[src/rtl/cache_port_arbiter.sv]
// Shares one line-memory port between the I-cache miss path and the D-cache miss/writeback path.
// Optional macro ARB_ROUND_ROBIN_EN swaps fixed data priority for alternating priority on contention.
module cache_port_arbiter #(
    parameter int LINE_W = 256,
    parameter int ADDR_W = 32
) (
    input  logic              clk,
    input  logic              rst,
    input  logic              i_read,
    input  logic [ADDR_W-1:0] i_addr,
    output logic              i_resp,
    output logic [LINE_W-1:0] i_rdata,
    input  logic              d_read,
    input  logic              d_write,
    input  logic [ADDR_W-1:0] d_addr,
    input  logic [LINE_W-1:0] d_wdata,
    output logic              d_resp,
    output logic [LINE_W-1:0] d_rdata,
    output logic              mem_read,
    output logic              mem_write,
    output logic [ADDR_W-1:0] mem_addr,
    output logic [LINE_W-1:0] mem_wdata,
    input  logic              mem_resp,
    input  logic [LINE_W-1:0] mem_rdata
);

    typedef enum logic [1:0] {IDLE, SERVE_I, SERVE_D, RELEASE} state_t;

    state_t state, next_state;
    logic   d_req, grant_d, grant_i;

`ifdef ARB_ROUND_ROBIN_EN
    logic last_owner_d;

    // On contention the data side wins only if the instruction side owned the previous grant.
    always_comb begin
        d_req   = d_read | d_write;
        grant_d = d_req && (!i_read || !last_owner_d);
        grant_i = i_read && !grant_d;
    end

    always_ff @(posedge clk or negedge rst) begin
        if (!rst) begin
            last_owner_d <= 1'b0;
        end else if (state == IDLE) begin
            if (grant_d) begin
                last_owner_d <= 1'b1;
            end else if (grant_i) begin
                last_owner_d <= 1'b0;
            end
        end
    end
`else
    always_comb begin
        d_req   = d_read | d_write;
        grant_d = d_req;
        grant_i = i_read && !grant_d;
    end
`endif

    always_comb begin
        next_state = state;
        case (state)
            IDLE: begin
                if (grant_d) begin
                    next_state = SERVE_D;
                end else if (grant_i) begin
                    next_state = SERVE_I;
                end
            end
            SERVE_I, SERVE_D: begin
                if (mem_resp) begin
                    next_state = RELEASE;
                end
            end
            RELEASE: next_state = IDLE;
            default: next_state = IDLE;
        endcase
    end

    always_ff @(posedge clk or negedge rst) begin
        if (!rst) begin
            state <= IDLE;
        end else begin
            state <= next_state;
        end
    end

    // Address and write line are captured at grant so the requester may change them during service.
    always_ff @(posedge clk or negedge rst) begin
        if (!rst) begin
            mem_read  <= 1'b0;
            mem_write <= 1'b0;
            mem_addr  <= '0;
            mem_wdata <= '0;
            i_resp    <= 1'b0;
            d_resp    <= 1'b0;
            i_rdata   <= '0;
            d_rdata   <= '0;
        end else begin
            i_resp <= 1'b0;
            d_resp <= 1'b0;
            case (state)
                IDLE: begin
                    if (grant_d) begin
                        mem_addr  <= d_addr;
                        mem_wdata <= d_wdata;
                        mem_write <= d_write;
                        mem_read  <= !d_write;
                    end else if (grant_i) begin
                        mem_addr  <= i_addr;
                        mem_wdata <= '0;
                        mem_write <= 1'b0;
                        mem_read  <= 1'b1;
                    end
                end
                SERVE_I: begin
                    if (mem_resp) begin
                        mem_read  <= 1'b0;
                        mem_write <= 1'b0;
                        i_resp    <= 1'b1;
                        i_rdata   <= mem_rdata;
                    end
                end
                SERVE_D: begin
                    if (mem_resp) begin
                        mem_read  <= 1'b0;
                        mem_write <= 1'b0;
                        d_resp    <= 1'b1;
                        d_rdata   <= mem_rdata;
                    end
                end
                default: ;
            endcase
        end
    end

endmodule

[config.mk]
export PLATFORM = ihp-sg13g2
export DESIGN_NAME = cache_port_arbiter
export DESIGN_NICKNAME = d
export VERILOG_FILES = /design/src/rtl/cache_port_arbiter.sv
export SDC_FILE = /design/constraint.sdc
export NUM_CORES = 1
export LEC_CHECK = 0
export BUFFER_PORTS_ARGS = -buffer_cell sg13g2_buf_2
export CORE_AREA = 17 17 453 456
export CTS_CLUSTER_DIAMETER = 80
export DETAILED_ROUTE_END_ITERATION = 12
export DIE_AREA = 0 0 470 473
export PLACE_DENSITY_LB_ADDON = 0.3
export SLEW_MARGIN = 15
export SYNTH_ARGS = -nofsm -noshare
export SYNTH_HDL_FRONTEND = slang
export SYNTH_SLANG_ARGS = --single-unit
export TNS_END_PERCENT = 100
[constraint.sdc]
create_clock -name clk -period 1.3 [get_ports clk]
set_input_delay 0.065 -clock clk [delete_from_list [all_inputs] [get_ports clk]]
set_output_delay 0.065 -clock clk [all_outputs]
set_load 0.02 [all_outputs]
# --- Word-level counts from Yosys, hierarchy flattened ---
# Cells that the tools add are included.
totals:
  reg_bits: 806
  input_bits: 582
  output_inout_bits: 804
  elab_cells: 45
classes:
  eq_ne: 5
  muxes: 18
  bitwise: 1
  reduce_logical: 12
op_table:
  columns: ["op", "n"]
  rows:
  - ["2-to-1 mux 256 bit", 2]
  - ["2-to-1 mux 32 bit", 2]
  - ["2-to-1 mux 1 bit", 8]
  - ["AND reduction 2 bit", 4]
  - ["2-to-1 mux 2 bit", 3]
  - ["one-hot mux 2 bit (3 select lines)", 1]
  - ["== test 2 bit (second input constant)", 2]
  - ["one-hot mux 1 bit (2 select lines)", 2]
  - ["nonzero test 2 bit", 2]
  - ["!= test 3 bit (second input constant)", 1]
  - ["AND reduction 3 bit", 1]
  - ["== test 2 x 1 -> 1 bit (second input constant)", 1]
  - ["zero test 1 bit", 2]
  - ["zero test 2 bit", 1]
  - ["!= test 2 x 1 -> 1 bit (second input constant)", 1]
  - ["OR reduction 2 bit", 1]
  - ["logical AND 1 bit", 1]
  - ["OR 1 bit", 1]

# --- Depth between registers and ports, before layout ---
# Gate-level depths: netlist (run 1).
depth:
  depth_word: 6
  ltp_mapped: 8
  mapped_depth_nobuf: 4

# --- Worst setup path before layout (run 1) ---
# Ideal clock, no wire load.
synth_path:
  path_type: "reg-to-reg"
  startpoint: "register state[0]"
  endpoint: "register mem_addr[27]"
  setup_time_ps: 122
  arrival_time_ps: 908
  required_ps: 1178
  slack_ps: 270
  path_stages_with_launch: 9
  path_buffers: 5
  period_less_slack_ps: 1030
  cell_sequence: "dfrbpq_1 -> buf_8 -> nor2_2 -> buf_8 -> nor2b_2 -> buf_8 -> buf_8 -> buf_8 -> mux2_1"
synth_between:
  elab_chain_len: 2
synth_rtl:
  columns: ["item", "line_no", "rtl"]
  rows:
  - ["from (decl)", "29", "state_t state, next_state;"]
  - ["from (signal assigned)", "85", "state <= next_state;"]
  - ["zero test 2 bit", "103", "case (state)"]
  - ["AND reduction 2 bit (no line)", null, null]
  - ["to (signal assigned)", "106", "mem_addr <= d_addr;"]
  - ["to (signal assigned)", "111", "mem_addr <= i_addr;"]
  - ["to (decl)", "21", "output logic [ADDR_W-1:0] mem_addr,"]
# No other way between the ends.
# A chain may end at the register's enable or synchronous reset.

# --- Worst setup path after layout (run 1) ---
layout_path:
  startpoint: "input d_read"
  endpoint: "register mem_addr[29]"
layout_between:
  elab_chain_len: 5
  word_cells_on_any_way: 6
  cone_classes: "mux (1); bitwise (1); reduce/logical (4)"
layout_rtl:
  columns: ["item", "line_no", "rtl"]
  rows:
  - ["from (decl)", "13", "input logic d_read,"]
  - ["OR 1 bit (*)", "55", "d_req = d_read | d_write;"]
  - ["zero test 1 bit", "57", "grant_i = i_read && !grant_d;"]
  - ["logical AND 1 bit", "57", null]
  - ["nonzero test 2 bit (no line)", null, null]
  - ["AND reduction 2 bit (no line)", null, null]
# Mark *: on every way between the ends. The rest lies on a longest branch, timed or not.

==> impl_metrics.toml, run 1 <==
[sta]
rsz0062_at_grt = "no"
fmax_mhz = 788.4
clock_skew_ps = 7.690
worst_pin_slew_ps = 287.1
relSlewSlack = 0.8855
period_needed_ps = 1268
setup_violations = 0
hold_viol_final = 0
timing.setup.tns_ps = 0
setup_slack_ps = 31.68
drv_slew = 0
drv_fanout = 1
fin_crit_sh = 0.9756

[power]
power_leakage_nw = 7145
p_per_area_nw_per_um2 = 1265
vdd_drop_max_mv = 22.88

[logic_synthesis]
yosys_warnings = 1
syn_avg_cell_area_um2 = 25.18
yosysTopAreaCell = "dfrbpq_1"
synth_nets = 2915
netlist_instances = 2333
ys_top_cells_by_area = "dfrbpq_1 67%, mux2_1 18%, o21ai_1 4.0%"
synthFlopType = "dfrbpq_1"
synth.most_common_cell = "dfrbpq_1"
synthTopCellsByCount = "806 x dfrbpq_1, 576 x mux2_1, 260 x o21ai_1"
syn_area_um2 = 58740
yosysSeqAreaShare = 0.6722
yosysTopAreaCellShare = 0.6722
ys_types = 22
synth_seq_cells = 806

[critical_path]
cp_top_family = "buffers and inverters"
slowest_stage = "dlygate4sd3_1"
end_kind = "register"
cp_slowest_stage_delay_ps = 400
timing.setup.critical_path_class = "input port to register"
crit_end = "mem_addr[29]"
worst_ep_required_time_ps = 1550
r2r_start = "state[1]"
crit_path_start_kind = "input port"
r2r_slack_ps = 90
cp_max_fo = 7
reg2regPathDepth = 6
path_depth = 7
critical_path_arrival_ps = 1520
timing.rr.end = "state[1]"
critPathBufInv = 4
crit_path_start = "d_read"
crit_chain = "dlygate4sd3_1 > buf_2 > or2_2 > buf_4 > mux2_1 > dlygate4sd3_1 > mux2_1"

[clocking]
cts_tree = "done"
cts_root_buf = "buf_16"
cts_sinks = 806
clk_latency_ps = 370
numCtsBuffers = 121
htreeDepth = 4
cts.clk_slew.worst_paths_ps = 30
cts.path.max_buffers = 3

[grt]
grt_max_degree = 17
grt_pass1_wl_um = 279000
first_global_vias = 29510
track_usage = 0.1164
grt.overflow.total = 0
antenna_found_initial = 10

[floorplan]
die-width_um = 470
start_util = 0.3104
nWellTaps = 0
dieHeight_um = 473
dieArea_um2 = 222300
rows = 115
core_region_area_um2 = 189300
io_pins = 1386

[status]
status = "finished with violations"
violations = "fanout limit"

[layout]
stdcell_area_um2 = 89290
n_fill_cell = 10310
nets = 5312
drive_gt1_frac = 0.3637
syn2layout_area_growth_pct = 52.02

[drt]
wl_metal2_um = 103800
initialDrtViolationCount = 1732
viasPerCell = 5.827
antenna_left = 0
drc = 0
wl_um = 208600
wl_metal3_um = 97970
dr.pass1.iters = 5
route.metal4.wl_um = 6599
vias = 27670
routedWlPerCell_um = 43.92

[placement]
io_buffers = 1385
routabilityCongestion = 0.6552
dpl.hpwl_um = 169500
post_dp_cell_area_um2 = 73630
post-place-ws_ps = -79.10

[worst_hold_path]
hold_class = "input port to register"

[flow_run]
cap_viol_max_count = 0
## final cells by class
type	count	area [um2]	share of cell area
Sequential cell	806	39490	0.4422
Timing Repair Buffer	2431	27020	0.3026
Multi-Input combinational cell	1110	15310	0.1714
Clock buffer	132	5988	0.06706
Inverter	260	1430	0.01601
Clock inverter	7	43.55	0.0004877
Antenna cell	3	16.33	0.0001829
## worst min-delay path by stage
stage | from | to | slack, ps | depth (start not counted)
final | d_wdata[55] | mem_wdata[55] | 240 | 4
after global routing | d_wdata[55] | mem_wdata[55] | 120 | 4
after CTS | d_wdata[150] | mem_wdata[150] | 110 | 4
after detailed placement | d_wdata[243] | mem_wdata[243] | 230 | 3
after global placement | d_wdata[236] | mem_wdata[236] | 230 | 3
after floorplan | rst | d_rdata[0] | 160 | 0
## metal layers
| metal | part of all wire | global-route usage | up-vias |
|---|---|---|---|
| Metal3 | 0.47 | 0.1983 | 776 |
| Metal1 | - | - | 13430 |
| Metal2 | 0.50 | 0.2694 | 13460 |
| Metal5 | 0.00099 | 0.0001060 | - |
| Metal4 | 0.032 | 0.004736 | 16 |
## per-stage QoR
step	hold WS (ps)	total power, W	utilization	std cells
after floorplan	162.0	0.07184	-	2333
after global placement	229.9	0.08898	0.3888	4014
after detailed placement	232.8	0.08910	0.3891	4022
after CTS	109.2	0.1127	0.4714	4745
after global routing	118.1	0.1167	0.4718	4749
final	236.3	0.1130	0.4718	4749
## report_power, final
part	internal [W]	switching [W]	total [W]
clock network	0.0147	0.00765	0.0224
registers	0.0503	0.00464	0.0549
logic	0.0159	0.0198	0.0357
total	0.0809	0.0321	0.113
## layout by cell type (no fill, tap or decap)
| master | synthesis | routed |
|---|---|---|
| buf_2 | 55 | 1487 |
| dfrbpq_1 | 806 | 805 |
| dlygate4sd3_1 | 0 | 584 |
| mux2_1 | 576 | 576 |
| buf_1 | 3 | 263 |
| inv_1 | 258 | 262 |
| o21ai_1 | 260 | 260 |
| nand3_1 | 256 | 256 |
| buf_16 | 0 | 134 |
| buf_8 | 63 | 68 |
| buf_4 | 36 | 27 |
| inv_2 | 1 | 4 |
| antennanp | 0 | 3 |
| nor2b_1 | 2 | 2 |
| or2_1 | 3 | 2 |
| a21oi_1 | 2 | 2 |
| nor3_1 | 2 | 2 |
| a22oi_1 | 2 | 2 |
| nand2_2 | 0 | 1 |
| inv_8 | 0 | 1 |
| nand2_1 | 2 | 1 |
| nor2_1 | 1 | 1 |
| or2_2 | 0 | 1 |
| nor2_2 | 1 | 1 |
| nor2b_2 | 1 | 1 |
| nand2b_1 | 1 | 1 |
| nor4_1 | 1 | 1 |
| dfrbpq_2 | 0 | 1 |
## kinds of logic after synthesis
family	synth area share
AO/OA/AOI/OAI	0.04084
AND/OR/NAND/NOR	0.04173
flip-flops	0.6722
buffers and inverters	0.06728
multiplexers	0.1779
## sequential cells by signal, summed over array words and instances, names as in the netlist
| name | count |
|---|---|
| d_rdata | 256 |
| i_rdata | 256 |
| mem_wdata | 256 |
| mem_addr | 32 |
| state | 2 |
| d_resp | 1 |
| i_resp | 1 |
| mem_read | 1 |
| mem_write | 1 |
## repair_timing
action	4_1_cts	5_1_grt
endpoints found under the setup margin	57	245
setup buffers	0	1
hold buffers	584	0
pin swaps	0	1
endpoints found under the hold margin	807	0
gates resized for setup	3	15
## tightest hold or removal path, stage by stage
cell           delay [ps]
dlygate4sd3_1         360
buf_2                  70
nand3_1                30
o21ai_1                40
(Power assumes the default switching activity.)
==> run 2, diff against run 1 <==
--- a/config.mk
+++ b/config.mk
@@ -10,7 +10,8 @@
 export CTS_CLUSTER_DIAMETER = 80
 export DETAILED_ROUTE_END_ITERATION = 12
 export DIE_AREA = 0 0 470 473
-export PLACE_DENSITY_LB_ADDON = 0.3
+export GPL_TIMING_DRIVEN = 1
+export PLACE_DENSITY = 0.59
 export SLEW_MARGIN = 15
 export SYNTH_ARGS = -nofsm -noshare
 export SYNTH_HDL_FRONTEND = slang
==> impl_metrics.toml, run 2 (synthesis results as in run 1) <==
[floorplan]
rows = 115
dieArea_um2 = 222300
core_region_area_um2 = 189300
dieHeight_um = 473
io_pins = 1386
start_util = 0.3104
die-width_um = 470
nWellTaps = 0

[layout]
multi_input_area_um2 = 15300
fin_cells = 4879
drive_gt1_frac = 0.3520
reg_top3 = "d_rdata: 256 flops, i_rdata: 256 flops, mem_wdata: 256 flops"
most-common-layout-cells = "1483 x buf_2, 805 x dfrbpq_1, 736 x dlygate4sd3_1"
syn2layout_area_growth_pct = 56.01
final_core_util = 0.4842
final_common_cell = "buf_2"
nets = 5446
seq_area_um2 = 39490
n_fill_cell = 9950

[drt]
antenna_left = 0
initialDrtViolationCount = 2129
viasPerCell = 5.927
vias = 28920
dr.pass1.iters = 5
routedWlPerCell_um = 43.66
wl_um = 213000
drc = 0

[grt]
grt_max_degree = 17
track_usage = 0.1149
antenna_found_initial = 4
grt_pass1_wl_um = 277900
grt.overflow.total = 0
first_global_vias = 29610

[power]
vdd_drop_max_mv = 25.63
power_leakage_nw = 7092
power_w = 0.1137
p_per_area_nw_per_um2 = 1241

[sta]
setup_violations = 4
drv_slew = 0
worst_pin_slew_ps = 273.7
relSlewSlack = 0.8909
clock_skew_ps = 44.00
period_needed_ps = 1402
hold_ws_ps = 259.0
drv_fanout = 1
fmax_mhz = 713.3
setup_slack_ps = -102.0
hold_viol_final = 0
fin_crit_sh = 1.078

[clocking]
clk_latency_ps = 400
cts_tree = "done"
htreeDepth = 4
cts_sinks = 806
numCtsBuffers = 121
cts.path.max_buffers = 3
cts_root_buf = "buf_16"
cts.clk_slew.worst_paths_ps = 30

[critical_path]
timing.rr.end = "mem_wdata[89]"
cp_max_fo = 8
crit_path_start = "d_write"
critical_path_arrival_ps = 1630
r2r_slack_ps = 70
r2r_start = "state[1]"
crit_end = "mem_addr[19]"
timing.setup.critical_path_class = "input port to register"
end_kind = "register"
worst_ep_required_time_ps = 1520
crit_path_start_kind = "input port"
reg2regPathDepth = 8

[status]
status = "finished with violations"
violations = "fanout limit, setup timing"

[worst_hold_path]
hold_class = "input port to register"
hold-path-cell-count = 4

[placement]
post-place-ws_ps = -229.5
io_buffers = 1385
dpl.hpwl_um = 164500
dp_cells = 4004
routabilityCongestion = 0.6585

[flow_run]
cap_viol_max_count = 0
-- run 2: cell types whose count changed in the layout (fill, tap and decap cells not counted), sizes merged --
cell,change
buf,-18
antennanp,-2
inv,-2
dlygate4sd3,+152
-- run 2: layout make-up --
type                       count  share of cell area
clock buffer                 132             0.06510
clock inverter                 5           0.0004554
multi-input combinational   1110              0.1670
timing repair buffer        2565              0.3210
antenna                        1          0.00005940
sequential                   806              0.4309
inverter                     260             0.01552
-- run 2: how the worst min path moves through the flow --
stage	startpoint	end	slack, ps
final	d_wdata[248]	mem_wdata[248]	260
after global routing	d_wdata[176]	mem_wdata[176]	1
after CTS	d_wdata[155]	mem_wdata[155]	100
after detailed placement	d_wdata[58]	mem_wdata[58]	230
after global placement	d_wdata[58]	mem_wdata[58]	230
after floorplan	rst	d_rdata[0]	160
-- run 2: critical path, stage by stage --
cell and delay, ps:
dlygate4sd3_1 370, buf_2 120, or2_1 150, buf_8 130, buf_8 90, mux2_1 160
dlygate4sd3_1 390, mux2_1 150
-- run 2: repair_timing --
action	in CTS	in global routing
gates cloned	0	0
gates resized for setup	9	17
pin swaps	0	3
hold buffers	583	153
setup buffers	0	2
hold endpoints to repair	807	253
endpoints found under the setup margin	40	82
-- run 2: power by group --
group          switching [W]  total (W)  internal [W]
sequential           0.00493     0.0552        0.0503
clock                0.00770     0.0224        0.0147
combinational         0.0199     0.0361        0.0162
total                 0.0325      0.114        0.0811
-- run 2: routing by layer --
metal,share of wire,wire [um],vias to the layer above,track usage
Metal5,0.0017,359,-,0.0003787
Metal4,0.043,9262,18,0.006671
Metal3,0.46,98110,1012,0.1969
Metal2,0.49,105300,14180,0.2622
Metal1,-,-,13710,-
-- run 2: per-stage QoR --
stage                     setup TNS [ps]  instance area, um2
final                             -263.7               91640
after global routing              -79.01               91640
after CTS                              0               89020
after detailed placement           -4572               73460
after global placement            -520.7               73410
after floorplan                        0               58740
==> run 3, diff against run 2 <==
--- a/config.mk
+++ b/config.mk
@@ -6,12 +6,14 @@
 export NUM_CORES = 1
 export LEC_CHECK = 0
 export BUFFER_PORTS_ARGS = -buffer_cell sg13g2_buf_2
-export CORE_AREA = 17 17 453 456
+export CELL_PAD_IN_SITES_DETAIL_PLACEMENT = 1
+export CELL_PAD_IN_SITES_GLOBAL_PLACEMENT = 1
+export CORE_AREA = 17 17 463 466
 export CTS_CLUSTER_DIAMETER = 80
 export DETAILED_ROUTE_END_ITERATION = 12
-export DIE_AREA = 0 0 470 473
+export DIE_AREA = 0 0 480 483
 export GPL_TIMING_DRIVEN = 1
-export PLACE_DENSITY = 0.59
+export PLACE_DENSITY = 0.67
 export SLEW_MARGIN = 15
 export SYNTH_ARGS = -nofsm -noshare
 export SYNTH_HDL_FRONTEND = slang
==> constraint.sdc (replaced) <==
create_clock -name clk -period 1.35 [get_ports clk]
set_input_delay 0.0675 -clock clk [delete_from_list [all_inputs] [get_ports clk]]
set_output_delay 0.0675 -clock clk [all_outputs]
set_load 0.02 [all_outputs]
==> impl_metrics.toml, run 3 (synthesis results as in run 1) <==
[floorplan]
io_pins = 1386
dieArea_um2 = 231800
start_util = 0.2956
nWellTaps = 0
rows = 118
die-width_um = 480
core_region_area_um2 = 198700
dieHeight_um = 483

[sta]
hold_ws_ps = 180.0
clock_skew_ps = 10.96
setup_slack_ps = -59.51
worst_pin_slew_ps = 331.0
drv_slew = 0
hold_viol_final = 0
fmax_mhz = 709.5
rsz0062_at_grt = "no"
relSlewSlack = 0.8680
drv_fanout = 1
period_needed_ps = 1410
setup_violations = 11
timing.setup.tns_ps = -348.2
fin_crit_sh = 1.044

[drt]
routedWlPerCell_um = 48.86
viasPerCell = 6.093
antenna_left = 0
vias = 28690
drc = 0
dr.pass1.iters = 5
initialDrtViolationCount = 2053
wl_um = 230100

[layout]
syn2layout_area_growth_pct = 51.72
nets = 5273
final_common_cell = "buf_2"
fin_cells = 4709
drive_gt1_frac = 0.3682
reg_top3 = "d_rdata: 256 flops, i_rdata: 256 flops, mem_wdata: 256 flops"
n_fill_cell = 12540
most-common-layout-cells = "1480 x buf_2, 805 x dfrbpq_1, 583 x dlygate4sd3_1"

[grt]
grt_max_degree = 17
busiest_layer = "Metal2"
gr-usage-metal2 = 0.2883
antenna_found_initial = 17
track_usage = 0.1231
grt_pass1_wl_um = 309400
metal4_usage = 0.005268
gr-usage-metal3 = 0.2057
grt.overflow.total = 0
first_global_vias = 30870

[status]
violations = "fanout limit, setup timing"
status = "finished with violations"

[critical_path]
critPathBufInv = 5
crit_chain = "dlygate4sd3_1 > buf_2 > or2_1 > buf_8 > buf_1 > mux2_1 > dlygate4sd3_1 > mux2_1"
end_kind = "register"
critical_path_arrival_ps = 1650
worst_ep_required_time_ps = 1590
cp_max_fo = 7
cp_slowest_stage_delay_ps = 410
timing.setup.critical_path_class = "input port to register"
crit_path_start_kind = "input port"
cp_top_family = "buffers and inverters"
slowest_stage = "dlygate4sd3_1"

[power]
p_per_area_nw_per_um2 = 1234
vdd_drop_max_mv = 17.00
combPwrFrac = 0.320
p_int_w = 0.07775
power_leakage_nw = 7289
clkPwrFrac = 0.196
power_switching_share = 0.2932
seq_power_share = 0.484
p_switching_w = 0.03225

[placement]
io_buffers = 1385
dp_cells = 3986
routabilityCongestion = 0.6458
dpl.hpwl_um = 177200

[clocking]
clk_latency_ps = 370
cts.clk_slew.worst_paths_ps = 30
cts_root_buf = "buf_16"
cts_tree = "done"
htreeDepth = 4
cts_sinks = 806
cts.path.max_buffers = 3
numCtsBuffers = 120
cts_setup_buffers = 0

[flow_run]
cap_viol_max_count = 0

[worst_hold_path]
hold_class = "input port to asynchronous set/reset pin"
run 3: changes by cell type in the layout (fill, tap and decap cells not counted):
cell and change:
antennanp +4, buf_16 -3, buf_1 -37, inv_4 -2, buf_4 +17, buf_8 +7, buf_2 -3, inv_1 +1
dlygate4sd3_1 -153, inv_2 -1
run 3: final timing paths:
| kind | start | endpoint | slack (ps) | cells after the start |
|---|---|---|---|---|
| min in group clk | d_wdata[217] | mem_wdata[217] | 250 | 4 |
| setup / recovery | d_read | mem_addr[12] | -60 | 8 |
| hold reg to reg | mem_wdata[4] | mem_wdata[4] | 300 | 2 |
| hold / removal | rst | d_rdata[43] | 180 | 2 |
| setup reg to reg | state[1] | mem_wdata[94] | 100 | 9 |
| max in group asynchronous | rst | mem_wdata[11] | 440 | 6 |
run 3: layout make-up:
cell class	count	area, um2	area share
Clock inverter	3	18.14	0.0002036
Antenna cell	5	27.22	0.0003054
Timing Repair Buffer	2393	26890	0.3018
Multi-Input combinational cell	1110	15300	0.1717
Sequential cell	806	39490	0.4431
Inverter	260	1422	0.01596
Clock buffer	132	5966	0.06694
run 3: repair_timing:
item / CTS / global route
setup endpoints to repair: 23 / 82
gates resized for setup: 6 / 30
endpoints found under the hold margin: 804 / 0
cloned: 0 / 0
pin swaps: 0 / 3
hold buffers: 583 / 0
run 3: stage by stage:
step / instance area (um2) / utilization / worst slack (ps) / power, W
floorplan: 58740 / - / 320.2 / 0.06918
global placement: 73440 / 0.3696 / 52.72 / 0.08542
detailed placement: 73480 / 0.3698 / -153.8 / 0.08592
CTS: 89000 / 0.4479 / 11.30 / 0.1086
global route: 89110 / 0.4485 / 7.908 / 0.1133
finish: 89120 / 0.4485 / -59.51 / 0.1100
run 3: metal layers:
| metal | part of all wire | wire length [um] |
|---|---|---|
| Metal2 | 0.50 | 115500 |
| Metal3 | 0.46 | 106900 |
| Metal4 | 0.031 | 7177 |
| Metal5 | 0.0021 | 478 |
run 3: power groups by stage:
stage	combinational [W]	clock [W]	sequential, W
6_report	0.0352	0.0216	0.0532
5_1_grt	0.0368	0.0225	0.0540
4_1_cts	0.0342	0.0215	0.0529
3_5_place_dp	0.0330	0	0.0529
3_3_place_gp	0.0326	0	0.0528
2_1_floorplan	0.0110	0	0.0582
